==> config.mk <==
export PLATFORM = asap7
export DESIGN_NAME = leaf_mu_sink
export DESIGN_NICKNAME = d
export VERILOG_FILES = /design/src/rtl/leaf_mu_sink.sv
export SDC_FILE = /design/constraint.sdc
export NUM_CORES = 1
export LEC_CHECK = 0
export ABC_CLOCK_PERIOD_IN_PS = 590
export BUFFER_PORTS_ARGS = -buffer_cell BUFx2_ASAP7_75t_R
export CELL_PAD_IN_SITES_DETAIL_PLACEMENT = 1
export CELL_PAD_IN_SITES_GLOBAL_PLACEMENT = 1
export CORE_ASPECT_RATIO = 0.8
export CORE_MARGIN = 1.5
export CORE_UTILIZATION = 30
export CORNER = TC
export CTS_CLUSTER_DIAMETER = 5
export DETAILED_ROUTE_END_ITERATION = 16
export HOLD_SLACK_MARGIN = 3.0
export PLACE_DENSITY = 0.66
export SLEW_MARGIN = 10
export SYNTH_ARGS = -nofsm -noshare
export SYNTH_HDL_FRONTEND = slang
export SYNTH_SLANG_ARGS = --single-unit
==> constraint.sdc <==
# times in ps, capacitances in fF
create_clock -name clk -period 590 [get_ports clk]
set_input_delay 59 -clock clk [delete_from_list [all_inputs] [get_ports clk]]
set_output_delay 59 -clock clk [all_outputs]
set_load 3 [all_outputs]
==> src/rtl/leaf_mu_sink.sv <==
//------------------------------------------------------------------------------
// leaf_mu_sink : realigns a 1-bit left-shifted word stream into a FWFT FIFO,
//                with accepted-word count and optional XOR checksum.
// Optional feature macro: LEAF_MU_SINK_CHKSUM_EN (checksum register present).
// Revision: 1.0
//------------------------------------------------------------------------------
`default_nettype none

module leaf_mu_sink #(
   parameter int WIDTH = 32,
   parameter int DEPTH = 4,
   parameter int CNT_W = 16
) (
   input  logic                       clk,
   input  logic                       rst_n,
   input  logic                       clear,
   input  logic                       in_valid,
   output logic                       in_ready,
   input  logic [WIDTH-1:0]           in_data,
   output logic                       out_valid,
   input  logic                       out_ready,
   output logic [WIDTH-1:0]           out_data,
   output logic [$clog2(DEPTH):0]     level,
   output logic [CNT_W-1:0]           count,
   output logic [WIDTH-1:0]           checksum
);

   localparam int AW = $clog2(DEPTH);
   localparam int LW = AW + 1;

   logic [WIDTH-1:0] mem [DEPTH];
   logic [AW-1:0]    rd_ptr;
   logic [AW-1:0]    wr_ptr;
   logic [LW-1:0]    level_q;
   logic [CNT_W-1:0] count_q;
   logic             push;
   logic             pop;
   logic [WIDTH-1:0] stored;
   logic             unused_lsb;

   // Handshake depends only on registered occupancy, never on out_ready.
   assign in_ready  = (level_q != LW'(DEPTH));
   assign out_valid = (level_q != '0);
   assign push      = in_valid && in_ready;
   assign pop       = out_valid && out_ready;
   assign stored    = {1'b0, in_data[WIDTH-1:1]};
   assign unused_lsb = in_data[0];

   assign out_data = out_valid ? mem[rd_ptr] : '0;
   assign level    = level_q;
   assign count    = count_q;

   always_ff @(posedge clk) begin
      if (push && !clear) begin
         mem[wr_ptr] <= stored;
      end
   end

   always_ff @(posedge clk or negedge rst_n) begin
      if (!rst_n) begin
         rd_ptr  <= '0;
         wr_ptr  <= '0;
         level_q <= '0;
         count_q <= '0;
      end else if (clear) begin
         rd_ptr  <= '0;
         wr_ptr  <= '0;
         level_q <= '0;
         count_q <= '0;
      end else begin
         if (push) begin
            wr_ptr  <= wr_ptr + AW'(1);
            count_q <= count_q + CNT_W'(1);
         end
         if (pop) begin
            rd_ptr <= rd_ptr + AW'(1);
         end
         case ({push, pop})
            2'b10:   level_q <= level_q + LW'(1);
            2'b01:   level_q <= level_q - LW'(1);
            default: level_q <= level_q;
         endcase
      end
   end

`ifdef LEAF_MU_SINK_CHKSUM_EN
   logic [WIDTH-1:0] checksum_q;

   always_ff @(posedge clk or negedge rst_n) begin
      if (!rst_n) begin
         checksum_q <= '0;
      end else if (clear) begin
         checksum_q <= '0;
      end else if (push) begin
         checksum_q <= checksum_q ^ stored;
      end
   end

   assign checksum = checksum_q;
`else
   assign checksum = '0;
`endif

endmodule

`default_nettype wire

==> asap7_excerpts/config.mk <==
# Excerpt of asap7/config.mk
# A value set with ?= is a default, which the design's own settings replace.
export DONT_USE_CELLS          = *x1p*_ASAP7* *xp*_ASAP7*
export DONT_USE_CELLS          += SDF* ICG*
export IO_PLACER_H             ?= M4
export IO_PLACER_V             ?= M5
export MIN_ROUTING_LAYER       ?= M2
export MIN_CLK_ROUTING_LAYER   ?= M4
export MAX_ROUTING_LAYER       ?= M7
==> asap7_excerpts/tech.lef <==
# Excerpt of asap7/lef/asap7_tech_1x_201209.lef
LAYER M2
  TYPE ROUTING ;
  DIRECTION HORIZONTAL ;
  WIDTH 0.018 ;
  PITCH 0.045 0.036 ;
END M2
LAYER M3
  TYPE ROUTING ;
  DIRECTION VERTICAL ;
  PITCH 0.036 ;
  WIDTH 0.018 ;
END M3
LAYER M4
  TYPE ROUTING ;
  DIRECTION HORIZONTAL ;
  PITCH 0.048 ;
  WIDTH 0.024 ;
END M4
LAYER M5
  TYPE ROUTING ;
  DIRECTION VERTICAL ;
  PITCH 0.048 ;
  WIDTH 0.024 ;
END M5
LAYER M6
  TYPE ROUTING ;
  DIRECTION HORIZONTAL ;
  PITCH 0.064 ;
  WIDTH 0.032 ;
END M6
LAYER M7
  TYPE ROUTING ;
  DIRECTION VERTICAL ;
  PITCH 0.064 ;
  WIDTH 0.032 ;
  TYPE ROUTING ;
  DIRECTION VERTICAL ;
END M7
# Excerpt of asap7/lef/asap7sc7p5t_28_R_1x_220121a.lef
SITE asap7sc7p5t
  CLASS CORE ;
  SIZE 0.054 BY 0.270 ;
END asap7sc7p5t
==> asap7_excerpts/setRC.tcl <==
# Excerpt of asap7/setRC.tcl
# Resistance in kohm and capacitance in fF, per um of wire. Final timing uses extracted values instead.
set_layer_rc -layer M2 -resistance 4.62311E-02 -capacitance 1.84542E-01
set_layer_rc -layer M3 -resistance 3.63251E-02 -capacitance 1.53955E-01
set_layer_rc -layer M4 -resistance 2.03083E-02 -capacitance 1.89434E-01
set_layer_rc -layer M5 -resistance 1.93005E-02 -capacitance 1.71593E-01
set_layer_rc -layer M6 -resistance 1.18619E-02 -capacitance 1.76146E-01
set_layer_rc -layer M7 -resistance 1.25311E-02 -capacitance 1.47030E-01
set_wire_rc -signal -resistance 3.23151E-02 -capacitance 1.73323E-01
set_wire_rc -clock -resistance 5.13971E-02 -capacitance 1.44549E-01
==> asap7_excerpts/cells.lib <==
/* Excerpt of the cell library that the flow read, with its values unchanged. Cells: for some kinds
   of gate, the type with the most total area after synthesis of the first run. It also covers part
   of the worst setup path after layout of the first run. Some of that path's arcs have their delay
   table, in full. Of an arc's conditions, only those that set its delay on the path are kept.
   Further tables are examples, with their first few index points only. All files have the units and
   conditions of the first. Other cells, attributes and tables are omitted. */
/* asap7/lib/NLDM/asap7sc7p5t_AO_RVT_TT_nldm_211120.lib.gz */
library (asap7sc7p5t_AO_RVT_TT_nldm_211120) {
  delay_model : table_lookup;
  capacitive_load_unit (1,ff);
  leakage_power_unit : "1pW";
  time_unit : "1ps";
  voltage_unit : "1V";
  input_threshold_pct_fall : 50;
  input_threshold_pct_rise : 50;
  nom_temperature : 25;
  nom_voltage : 0.7;
  output_threshold_pct_fall : 50;
  output_threshold_pct_rise : 50;
  slew_lower_threshold_pct_fall : 10;
  slew_lower_threshold_pct_rise : 10;
  slew_upper_threshold_pct_fall : 90;
  slew_upper_threshold_pct_rise : 90;
  operating_conditions (PVT_0P7V_25C) {
    process : 1;
    temperature : 25;
    voltage : 0.7;
  }
  power_lut_template (power_template_7x7_x1) {
    variable_1 : input_transition_time;
    variable_2 : total_output_net_capacitance;
  }
  cell (AO21x2_ASAP7_75t_R) {
    area : 0.10206;
    leakage_power () {
      value : 173.034;
    }
    pin (Y) {
      direction : output;
      function : "(A1 * A2) + (B)";
      internal_power () {
        related_pin : "B";
        when : "(!A1 * !A2)";
        rise_power (power_template_7x7_x1) {
          index_1 ("5, 10, 20");
          index_2 ("1.44, 2.88, 5.76");
          values ( \
            "0.168997, 0.17741, 0.184944", \
            "0.165393, 0.173412, 0.181299", \
            "0.15943, 0.164866, 0.171841" \
          );
        }
      }
    }
    pin (A1) {
      direction : input;
      capacitance : 0.556339;
    }
    pin (A2) {
      direction : input;
      capacitance : 0.5718;
    }
    pin (B) {
      direction : input;
      capacitance : 0.572446;
    }
  }
}
/* asap7/lib/NLDM/asap7sc7p5t_OA_RVT_TT_nldm_211120.lib.gz */
library (asap7sc7p5t_OA_RVT_TT_nldm_211120) {
  lu_table_template (delay_template_7x7_x1) {
    variable_1 : input_net_transition;
    variable_2 : total_output_net_capacitance;
  }
  cell (OA211x2_ASAP7_75t_R) {
    area : 0.11664;
    leakage_power () {
      value : 158.446;
    }
    pin (Y) {
      direction : output;
      function : "(A1 * B * C) + (A2 * B * C)";
      timing () {
        related_pin : "B";
        timing_sense : positive_unate;
        timing_type : combinational;
        when : "(A1 * !A2 * C)";
        cell_rise (delay_template_7x7_x1) {
          index_1 ("5, 10, 20, 40, 80, 160, 320");
          index_2 ("1.44, 2.88, 5.76, 11.52, 23.04, 46.08, 92.16");
          values ( \
            "26.8818, 31.0281, 37.9467, 50.1632, 73.3095, 118.95, 209.947", \
            "28.1596, 32.3016, 39.224, 51.4423, 74.5994, 120.24, 211.237", \
            "30.5514, 34.6914, 41.607, 53.8302, 76.9886, 122.632, 213.629", \
            "35.2752, 39.3389, 46.2939, 58.5393, 81.6918, 127.335, 218.341", \
            "41.9264, 46.1961, 53.2508, 65.6439, 88.9359, 134.556, 225.561", \
            "51.2386, 55.7007, 62.8966, 75.3575, 98.6888, 144.629, 235.633", \
            "61.6495, 66.6284, 74.2375, 86.9493, 110.284, 155.894, 247.075" \
          );
        }
      }
    }
    pin (A1) {
      direction : input;
      capacitance : 0.488092;
    }
    pin (A2) {
      direction : input;
      capacitance : 0.516908;
    }
    pin (B) {
      direction : input;
      capacitance : 0.393812;
    }
    pin (C) {
      direction : input;
      capacitance : 0.404454;
    }
  }
}
/* asap7/lib/NLDM/asap7sc7p5t_SEQ_RVT_TT_nldm_220123.lib */
library (asap7sc7p5t_SEQ_RVT_TT_nldm_220123) {
  power_lut_template (passive_power_template_7x1) {
    variable_1 : input_transition_time;
  }
  cell (DFFHQNx1_ASAP7_75t_R) {
    area : 0.2916;
    leakage_power () {
      value : 229.737;
    }
    pin (QN) {
      direction : output;
      function : "IQN";
    }
    pin (CLK) {
      direction : input;
      capacitance : 0.474736;
      internal_power () {
        when : "(!D * !QN)";
        fall_power (passive_power_template_7x1) {
          index_1 ("5, 10, 20");
          values ( \
            "0.573837, 0.570405, 0.564506" \
          );
        }
      }
    }
    pin (D) {
      direction : input;
      capacitance : 0.558822;
    }
    ff (IQN,IQNN) {
      clocked_on : "CLK";
      next_state : "!D";
    }
  }
}
/* asap7/lib/NLDM/asap7sc7p5t_SIMPLE_RVT_TT_nldm_211120.lib.gz */
library (asap7sc7p5t_SIMPLE_RVT_TT_nldm_211120) {
  lu_table_template (delay_template_7x7_x1) {
    variable_1 : input_net_transition;
    variable_2 : total_output_net_capacitance;
  }
  cell (NAND2x1_ASAP7_75t_R) {
    area : 0.08748;
    leakage_power () {
      value : 91.2355;
    }
    pin (Y) {
      direction : output;
      function : "(!A) + (!B)";
      timing () {
        related_pin : "A";
        timing_sense : negative_unate;
        timing_type : combinational;
        cell_rise (delay_template_7x7_x1) {
          index_1 ("5, 10, 20, 40, 80, 160, 320");
          index_2 ("0.72, 1.44, 2.88, 5.76, 11.52, 23.04, 46.08");
          values ( \
            "10.3771, 13.3413, 19.1228, 30.5845, 53.379, 98.8811, 189.833", \
            "12.0925, 15.154, 20.9162, 32.3863, 55.2153, 100.62, 191.583", \
            "15.7507, 18.7545, 24.5881, 36.0576, 58.8838, 104.254, 195.214", \
            "21.3315, 25.3203, 32.1452, 43.7216, 66.2966, 111.945, 202.613", \
            "29.1912, 34.8475, 43.9521, 58.3469, 81.6269, 126.7, 217.199", \
            "40.4332, 48.1528, 60.5689, 80.4883, 110.823, 157.212, 247.532", \
            "57.4361, 67.6185, 84.5849, 111.54, 153.242, 214.379, 309.309" \
          );
        }
      }
    }
    pin (A) {
      direction : input;
      capacitance : 0.990183;
    }
    pin (B) {
      direction : input;
      capacitance : 0.990331;
    }
  }
  cell (NOR2x1_ASAP7_75t_R) {
    area : 0.08748;
    leakage_power () {
      value : 82.0628;
    }
    pin (Y) {
      direction : output;
      function : "(!A * !B)";
    }
    pin (A) {
      direction : input;
      capacitance : 1.00136;
    }
    pin (B) {
      direction : input;
      capacitance : 1.01718;
    }
  }
}
* After elaboration in Yosys (flattened, before gate mapping)
Memory sizes are Yosys's and may differ from the RTL's. Cells that the tools add are included.
Cells by class: muxes and demuxes 11, equal/unequal tests 3, $add $sub $neg 5, reductions and logical operators 8
Operators by type and width (count):
- 16-bit 2-to-1 mux | 2
- 32-bit 2-to-1 mux | 1
- 16-bit by 1-bit adder with 16-bit output (second input constant) | 1
- 2-bit 2-to-1 mux | 4
- 3-bit one-hot mux with 2 select lines | 1
- 3-bit nonzero test | 2
- 2-bit by 1-bit adder with 2-bit output (second input constant) | 2
- 2-bit nonzero test | 2
- 3-bit by 1-bit adder with 3-bit output (second input constant) | 1
- 1-bit logical AND | 3
- 3-bit 2-to-1 mux | 1
- 3-bit inequality test (second input constant) | 1
- 3-bit by 1-bit subtractor with 3-bit output (second input constant) | 1
- 2-bit by 1-bit == test with 1-bit output (second input constant) | 1
- 2-bit == test (second input constant) | 1
- 1-bit 2-to-1 mux | 2
- 1-bit zero test | 1
Storage, ports and cells: bits in writable memories 124, logic and storage cells 32, bits in registers 23, memories kept 1
Memories:
- mem | words 4, bits a word 31, read ports 1, clocked after memory_dff 0, write ports 1, line 31 | logic [WIDTH-1:0] mem [DEPTH];

* Longest topological paths before layout
Gate-level depths: netlist of the first run.
depth after elaboration 5, depth in mapped cells 8, depth with buffers taken out 5

* Least setup slack after synthesis of the first run
OpenSTA, ideal clock, no wires.
kind reg-to-reg, from register level_q[1], in the netlist level[1], to memory mem[3][10] in the netlist's numbering, data arrival time 257.7 ps, stages on the path, launching flop included 8, library setup time 18.0 ps, clock period less this slack 275.6 ps, data required time 572.0 ps, slack 314.4 ps, cell sequence DFFASRHQNx1 -> AND2x4 -> AO21x1 -> OR4x1 -> BUFx3 -> BUFx6f -> NAND2x1 -> OA21x2
Between the ends: cells in the longest elaborated chain, start to end 5
Ends and longest elaborated chain:
- start: declaration | line 34 | logic [LW-1:0] level_q;
- start signal: assignment | line 79 | 2'b10: level_q <= level_q + LW'(1);
- start signal: assignment | line 80 | 2'b01: level_q <= level_q - LW'(1);
- start signal: assignment | line 81 | default: level_q <= level_q;
- 3-bit inequality test | line 42 | assign in_ready = (level_q != LW'(DEPTH));
- 1-bit logical AND | line 44 | assign push = in_valid && in_ready;
- 1-bit logical AND | line 54 | if (push && !clear) begin
- 1-bit 2-to-1 mux | line 54
- 1-bit 2-to-1 mux (implied by the code) | line 55 | mem[wr_ptr] <= stored;
- end: declaration | line 31
Every way passes these cells.

* Worst setup path after layout of the first run
from register rd_ptr[0], to output port out_data[16]
Between the ends: cells in the longest elaborated chain, start to end 2
Ends and longest elaborated chain:
- start: declaration | line 32 | logic [AW-1:0] rd_ptr;
- start signal: assignment | line 76 | rd_ptr <= rd_ptr + AW'(1);
- memory 4 x 31 bit
- 32-bit 2-to-1 mux | line 49 | assign out_data = out_valid ? mem[rd_ptr] : '0;
- end: declaration | line 22 | output logic [WIDTH-1:0] out_data,
Every way passes these cells.

* Use of the excerpt's cells after synthesis of the first run
Instances and area:
- DFFHQNx1 | count 124, area 36.158 um^2
- AO21x2 | count 87, area 8.879 um^2
- NAND2x1 | count 101, area 8.835 um^2
- NOR2x1 | count 95, area 8.311 um^2
- OA211x2 | count 62, area 7.232 um^2
- types not in the excerpt (28) | count 345, area 36.829 um^2
- total | count 814, area 106.244 um^2

* Slew, load and delay along the final worst setup path of the first run
Extracted parasitics: loads include the wires, and delays are computed at the effective capacitance, not at the whole load.
Start of the path: kind reg-to-output, launch clock arrival 85.1 ps
Arcs:
- DFFASRHQNx1 | arc CLK to QN, transitions rise to fall, input wire delay 0.0 ps, input slew 15.5 ps, fanout 11, load 9.78 fF, arc delay 98.6 ps, output arrival 183.6 ps
- BUFx6f | arc A to Y, transitions fall to fall, input wire delay 1.4 ps, input slew 87.1 ps, fanout 64, load 54.44 fF, arc delay 46.4 ps, output arrival 231.4 ps
- NAND2x1 | arc A to Y, transitions fall to rise, input wire delay 43.1 ps, input slew 147.9 ps, fanout 1, load 0.45 fF, arc delay 36.0 ps, output arrival 310.5 ps
- OA211x2 | arc B to Y, transitions rise to rise, input wire delay 0.0 ps, input slew 35.3 ps, fanout 1, load 0.57 fF, arc delay 31.7 ps, output arrival 342.2 ps
- OA21x2 | arc A1 to Y, transitions rise to rise, input wire delay 0.0 ps, input slew 14.8 ps, fanout 1, load 1.50 fF, arc delay 24.2 ps, output arrival 366.5 ps
- BUFx2 | arc A to Y, transitions rise to rise, input wire delay 0.3 ps, input slew 13.4 ps, fanout 1, load 3.20 fF, arc delay 23.9 ps, output arrival 390.6 ps
End of the path: data arrival time 391.0 ps, data required time 531.0 ps, slack 140.0 ps

==> impl_results.md, run 1 <==
- P_int: 0.000771 W
- First-pass GRT wire length: between 3000 and 4000 µm
- Dpl cell area: 110 µm²
- Slew HR: 0.274
- IO Count: approximately 120
- Compound-cell area share of the yosys netlist: 0.233
- Flop2flop setup slack: 208 ps
- Leading area contributor after synthesis: DFFHQNx1
- Layout net count: between 900 and 1k
- Most frequent cells in the layout: DFFHQNx1 (124), BUFx2 (123), NAND2x1 (101), NOR2x1 (95)
- Final period utilization: 0.763
- Area share of fa/ha/maj cells after synthesis: 0
- CP max-delay cell: DFFASRHQNx1
- Maximum clock frequency: 2.22 GHz
- Initial Util: 0.307
- Yosys warns: 1
- Post-DR wirelength/cell: 1.98 µm
- Core Util, Final: 0.342
- Seq/Total Area, Yosys: 0.422
- Crit-path max cell delay: 99 ps
- Worst-Skew Late Latency: 85 ps
- Outcome: finished, final reports clean
- Die extent in x: 24.0 µm
- Largest family of logic cells by synthesized area: compound AO/OA/AOI/OAI gates
- Critical path arrival: 391 ps
- GR Overflow Total: 0
- Ratio of cells with drive above 1 in the final layout: 0.429
- Final setup fails: 0
- Sw frac: 0.280
- Mapped Area: 106 µm²
- Min-Delay Path Class: input pin to asynchronous set/reset pin
- Placed Cells incl. Taps: around 1000
- Vias: slightly below 7k
- Layout Cells excl Fill: 1063
- Total die area: approximately 480 µm²
- Synth top area cells: DFFHQNx1 (34%), AO21x2 (8.4%), NAND2x1 (8.3%), DFFASRHQNx1 (8.2%), NOR2x1 (7.8%)
- # diodes: 0
- RSZ-0062 raised after global routing: false
- Most common cell after layout, fill and taps aside: DFFHQNx1
- Setup tns final: 0 ps
- Max cap viols: 0
- Simple-gate portion of the synthesized area: 0.205
- Clk root buf: BUFx4
- Worst Setup Path Type: register to primary output
- Clock buffer depth: 2
- Yosys reg bits: about 150
- Peak supply drop: 0.00264 V
- Netlist cell types: 33
- Clock sink total: between 100 and 150
- Final Cell Area: 118 µm²
- Post-synth top area share: 0.340
- Num CTS Buffers: 17
- Top FF cell, synth: DFFHQNx1
- Initial drt markers: 120
- CTS tree: built
- Pin count of the biggest net entering global routing: 65
- Layout fillers: around 2k
- Row Count: 61
- Gr usage total: 0.0543
- Power Dens Cells: 9050 nW/µm²
- Sequential Power Share: 0.450
- Logic gate share of total power: 0.273
- # DRC: 0
- Worst Skew: ~5.7 ps
- Fin. max-slew vios: 0
- Post-route ant nets: 0
- Xor/xnor share of the synthesized area: 0.0151
- Critical Path RT: 531 ps
- Async SR Flop Fraction: 0.156
- Cell count after synthesis: 814
- Static leakage: 98.1 nW
- Switching power: 0.000300 W
- Worst-path clk slew: 16 ps
- Crit path time final: roughly 450 ps
- Avg Inst Size Synth: 0.131 µm²
- R2R Path End: mem[2][11]
- Post-Route WL: between 2000 and 2500 µm
- Crit end category: primary output
- DRT Pass-1 Iters: 4
- H-Tree Depth: 4
- Die Height: 19.8 µm
- Startpoint types: register
- Crit-path max FO: 64
- R2r startpoint: level[0]
- PortBufs: 87
- Worst-Margin Slew: between 200 and 250 ps
- Placer Congestion: 0.507
- Final Hold Fails: 0
- Vias in the first global route: 6513
- Via density: 6.40
- Clock power frac: 0.277
- Cells on worst reg2reg path: 6
- Area grow syn2layout: 11.4%
- Core ar.: 346 µm²
- HPWL after detailed placement: 1330 µm
- Worst path cell trace: BUFx6f -> NAND2x1 -> OA211x2 -> OA21x2 -> BUFx2
cell type report:
type	count	area (µm²)	area share
Multi-Input combinational cell	487	48.1	0.407
Timing Repair Buffer	131	9.91	0.0838
Clock inverter	4	0.321	0.00271
Tie cell	56	2.45	0.0207
Clock buffer	28	5.19	0.0439
Tap cell	122	3.56	0.0301
Sequential cell	147	44.9	0.379
Inverter	88	3.88	0.0328
layer usage:
layer	routed length, µm	track usage
M7	0	0
M6	0	0
M5	88	0.0174
M4	110	0.0218
M3	921	0.100
M2	981	0.127
synth_stat cells, types with 2 or more instances:
cell type and n:
OA211x2 62, OR4x1 6, DFFASRHQNx1 23, AOI21x1 2, BUFx3 9, AND3x1 13, DFFHQNx1 124, OR3x1 9
INVx1 87, BUFx12f 11, NOR2x1 95, AO21x1 11, BUFx6f 5, AO21x2 87, NAND2x1 101, OR2x2 2
BUFx2 62, OR5x1 3, XNOR2x2 10, OAI21x1 3, OA21x2 64, AND4x2 2, BUFx4f 3, AND2x2 11
critical path, delay by kind of cell, from the launching register on:
family | cells | cell delay (ps)
buf+inv | 2 | 70
flops | 1 | 99
simple gates | 1 | 36
compound gates | 2 | 56
power by group through the flow:
| stage | sequential (W) | clock (W) | combinational, W |
|---|---|---|---|
| global placement | 0.000492 | 0 | 0.000287 |
| floorplan | 0.000485 | 0 | 0.000267 |
| detailed placement | 0.000491 | 0 | 0.000289 |
| global route | 0.000488 | 0.000313 | 0.000310 |
| finish | 0.000482 | 0.000297 | 0.000292 |
| CTS | 0.000483 | 0.000303 | 0.000295 |
state kept, by name, summed over array words and instances (netlist names):
register and flops:
mem 124, count 16, level 3, rd_ptr 2, wr_ptr 2
how the worst max path moves through the flow:
stage,start,endpoint,cells past startpoint
detailed placement,clear,mem[2][13],5
floorplan,level[1],mem[3][10],7
CTS,level[0],out_data[30],4
global route,level[0],out_data[30],4
finish,rd_ptr[0],out_data[16],5
global placement,clear,mem[2][13],5
timing repair:
| action | CTS | global route |
|---|---|---|
| gates resized for setup | 0 | 0 |
| endpoints found under the hold margin | 149 | 0 |
| setup buffers | 0 | 0 |
| hold buffers | 35 | 0 |
stage by stage:
stage | setup WS, ps | hold WS, ps | total power, W
global placement | 191 | 65.5 | 0.000779
global route | 118 | 8.65 | 0.00111
detailed placement | 188 | 65.4 | 0.000780
finish | 140 | 16.8 | 0.00107
CTS | 130 | 11.4 | 0.00108
floorplan | 314 | 37.8 | 0.000752
cells by family (layout without fill, tap and decap cells):
kind of cell / after synthesis / after routing
buffers and inverters: 178 / 251
AOI/OAI and AO/OA: 232 / 232
and+or+nand+nor: 245 / 245
xor gates and xnor gates: 10 / 10
other: 2 / 56
DFF: 147 / 147
Note: power is estimated with default switching activity, not from simulation.
==> run 2, diff against run 1 <==
- ABC_CLOCK_PERIOD_IN_PS: 590 -> 427
- clock period: 590 -> 427 ps (I/O delays scaled with it)
==> impl_results.md, run 2 (same netlist as run 1, synthesis figures left out) <==
- Vias in the first global route: 6724
- Dpl ws: a little under 100 ps
- Clock sink total: ~150
- RSZ-0062 raised after global routing: false
- Most common cell after layout, fill and taps aside: BUFx2
- Crit end category: primary output
- Final Hold Fails: 0
- Worst Skew: 6.44 ps
- Layout Cells excl Fill: around 1.1k
- Sequential Power Share: 0.431
- Critical Path RT: 384 ps
- Crit-path max FO: 72
- Switching power: 0.000426 W
- Row Count: 61
- Clk root buf: BUFx4
- Power Dens Cells: roughly 13000 nW/µm²
- Max cap viols: 0
- Total die area: around 480 µm²
- Sw frac: 0.277
- P_int: 0.00111 W
- Final setup fails: 0
- Worst setup margin: 41.3 ps
- H-Tree Depth: 4
- Vias: 6883
- Worst-Skew Late Latency: 86 ps
- Gr usage total: 0.0553
- Startpoint types: register
- IO Count: 122
- Slew HR: 0.241
- First-pass GRT wire length: 3380 µm
- Static leakage: 103 nW
- Die extent in x: roughly 24 µm
- Critical path arrival: 343 ps
- # DRC: 0
- Worst-path clk slew: approximately 16 ps
- GR Overflow Total: 0
- WHS Path Cells: 4
- Die Height: 19.8 µm
- Via density: 6.25
- Worst-Margin Slew: 243 ps
- Min-Delay Path Class: input pin to register
- Logic gate share of total power: 0.266
- Cells on worst reg2reg path: 6
- Final period utilization: 0.903
- Layout net count: 1003
- Layout fillers: slightly above 2k
- Setup tns final: 0 ps
- Fin. max-slew vios: 0
- Num CTS Buffers: 17
- Placed Cells incl. Taps: 997
- HPWL after detailed placement: 1300 µm
- PortBufs: 87
- Top reg by flops: mem
- Area grow syn2layout: 14.8%
- Post-DR wirelength/cell: 1.94 µm
- Post-route ant nets: 0
- Worst Setup Path Type: register to primary output
- Crit path time final: slightly below 400 ps
- Maximum clock frequency: 2.59 GHz
- CTS tree: built
- Clock power frac: 0.302
- Outcome: finished, final reports clean
- Peak supply drop: between 0.003 and 0.004 V
- Tightest hold margin: 8.50 ps
- Max FFs per register: 124
- Core ar.: around 350 µm²
- DRT Pass-1 Iters: 4
- Multi-input gate area: 48.1 µm²
- FF/Latch Area: between 40 and 50 µm²
- Placer Congestion: a little over 0.5
- Most frequent cells in the layout: BUFx2 (160), DFFHQNx1 (124), NAND2x1 (101), NOR2x1 (95), AO21x2 (87)
- Post-Route WL: 2140 µm
- Clock buffer depth: 2
- Initial drt markers: 177
- # diodes: 0
- Initial Util: 0.307
- Pin count of the biggest net entering global routing: 73
- Ratio of cells with drive above 1 in the final layout: 0.453
- Final total power: 0.00154 W
run 2: changes by cell type in the layout (fill, tap and decap cells not counted):
cell	previous run	this run
BUFx2	123	160
BUFx24	1	4
INVx6	0	3
BUFx10	19	17
BUFx4f	6	4
BUFx6f	4	5
INVx1	87	86
INVx2	0	1
INVx3	4	3
INVx5	1	0
run 2: per-layer routing:
layer / routed length, µm / global-route usage
M2: 1010 / 0.131
M3: 965 / 0.104
M4: 86 / 0.0180
M5: 81 / 0.0174
M6: 0 / 0
M7: 0 / 0
run 2: timing repair:
item	CTS	global route
gates resized for setup	0	1
endpoints found under the hold margin	149	9
setup endpoints to repair	0	31
setup buffers	0	0
hold buffers	69	3
run 2: per-stage QoR:
stage          utilization  area (µm²)
2_1_floorplan            -         109
3_3_place_gp         0.319         110
3_5_place_dp         0.319         110
4_1_cts              0.352         122
5_1_grt              0.353         122
6_report             0.353         122
run 2: final cells by class:
type	instances	area share
multi-input combinational	487	0.394
sequential	147	0.368
timing repair buffer	169	0.105
clock buffer	27	0.0480
inverter	88	0.0319
tap	122	0.0292
tie	56	0.0201
clock inverter	5	0.00406
run 2: power by group through the flow:
stage | registers, W | clock network, W | logic [W]
2_1_floorplan | 0.000670 | 0 | 0.000368
6_report | 0.000665 | 0.000466 | 0.000410
3_3_place_gp | 0.000677 | 0 | 0.000398
4_1_cts | 0.000666 | 0.000475 | 0.000413
5_1_grt | 0.000672 | 0.000489 | 0.000435
3_5_place_dp | 0.000678 | 0 | 0.000400
run 2: worst max-delay path, cell delays in order, from the launching register on:
cell and delay, ps:
DFFASRHQNx1 68, BUFx6f 39, NAND2x1 35, OA211x2 31
OA21x2 24, BUFx2 24
run 2: worst paths after layout:
path | slack [ps] | from | end
worst min register to register | 65 | mem[3][18] | mem[3][18]
worst max-delay path | 41 | rd_ptr[0] | out_data[16]
worst max register to register | 50 | level[1] | mem[1][7]
max in group asynchronous | 376 | rst_n | rd_ptr[0]
worst min-delay path | 8 | in_valid | level[2]
min in group asynchronous | 17 | rst_n | count[11]
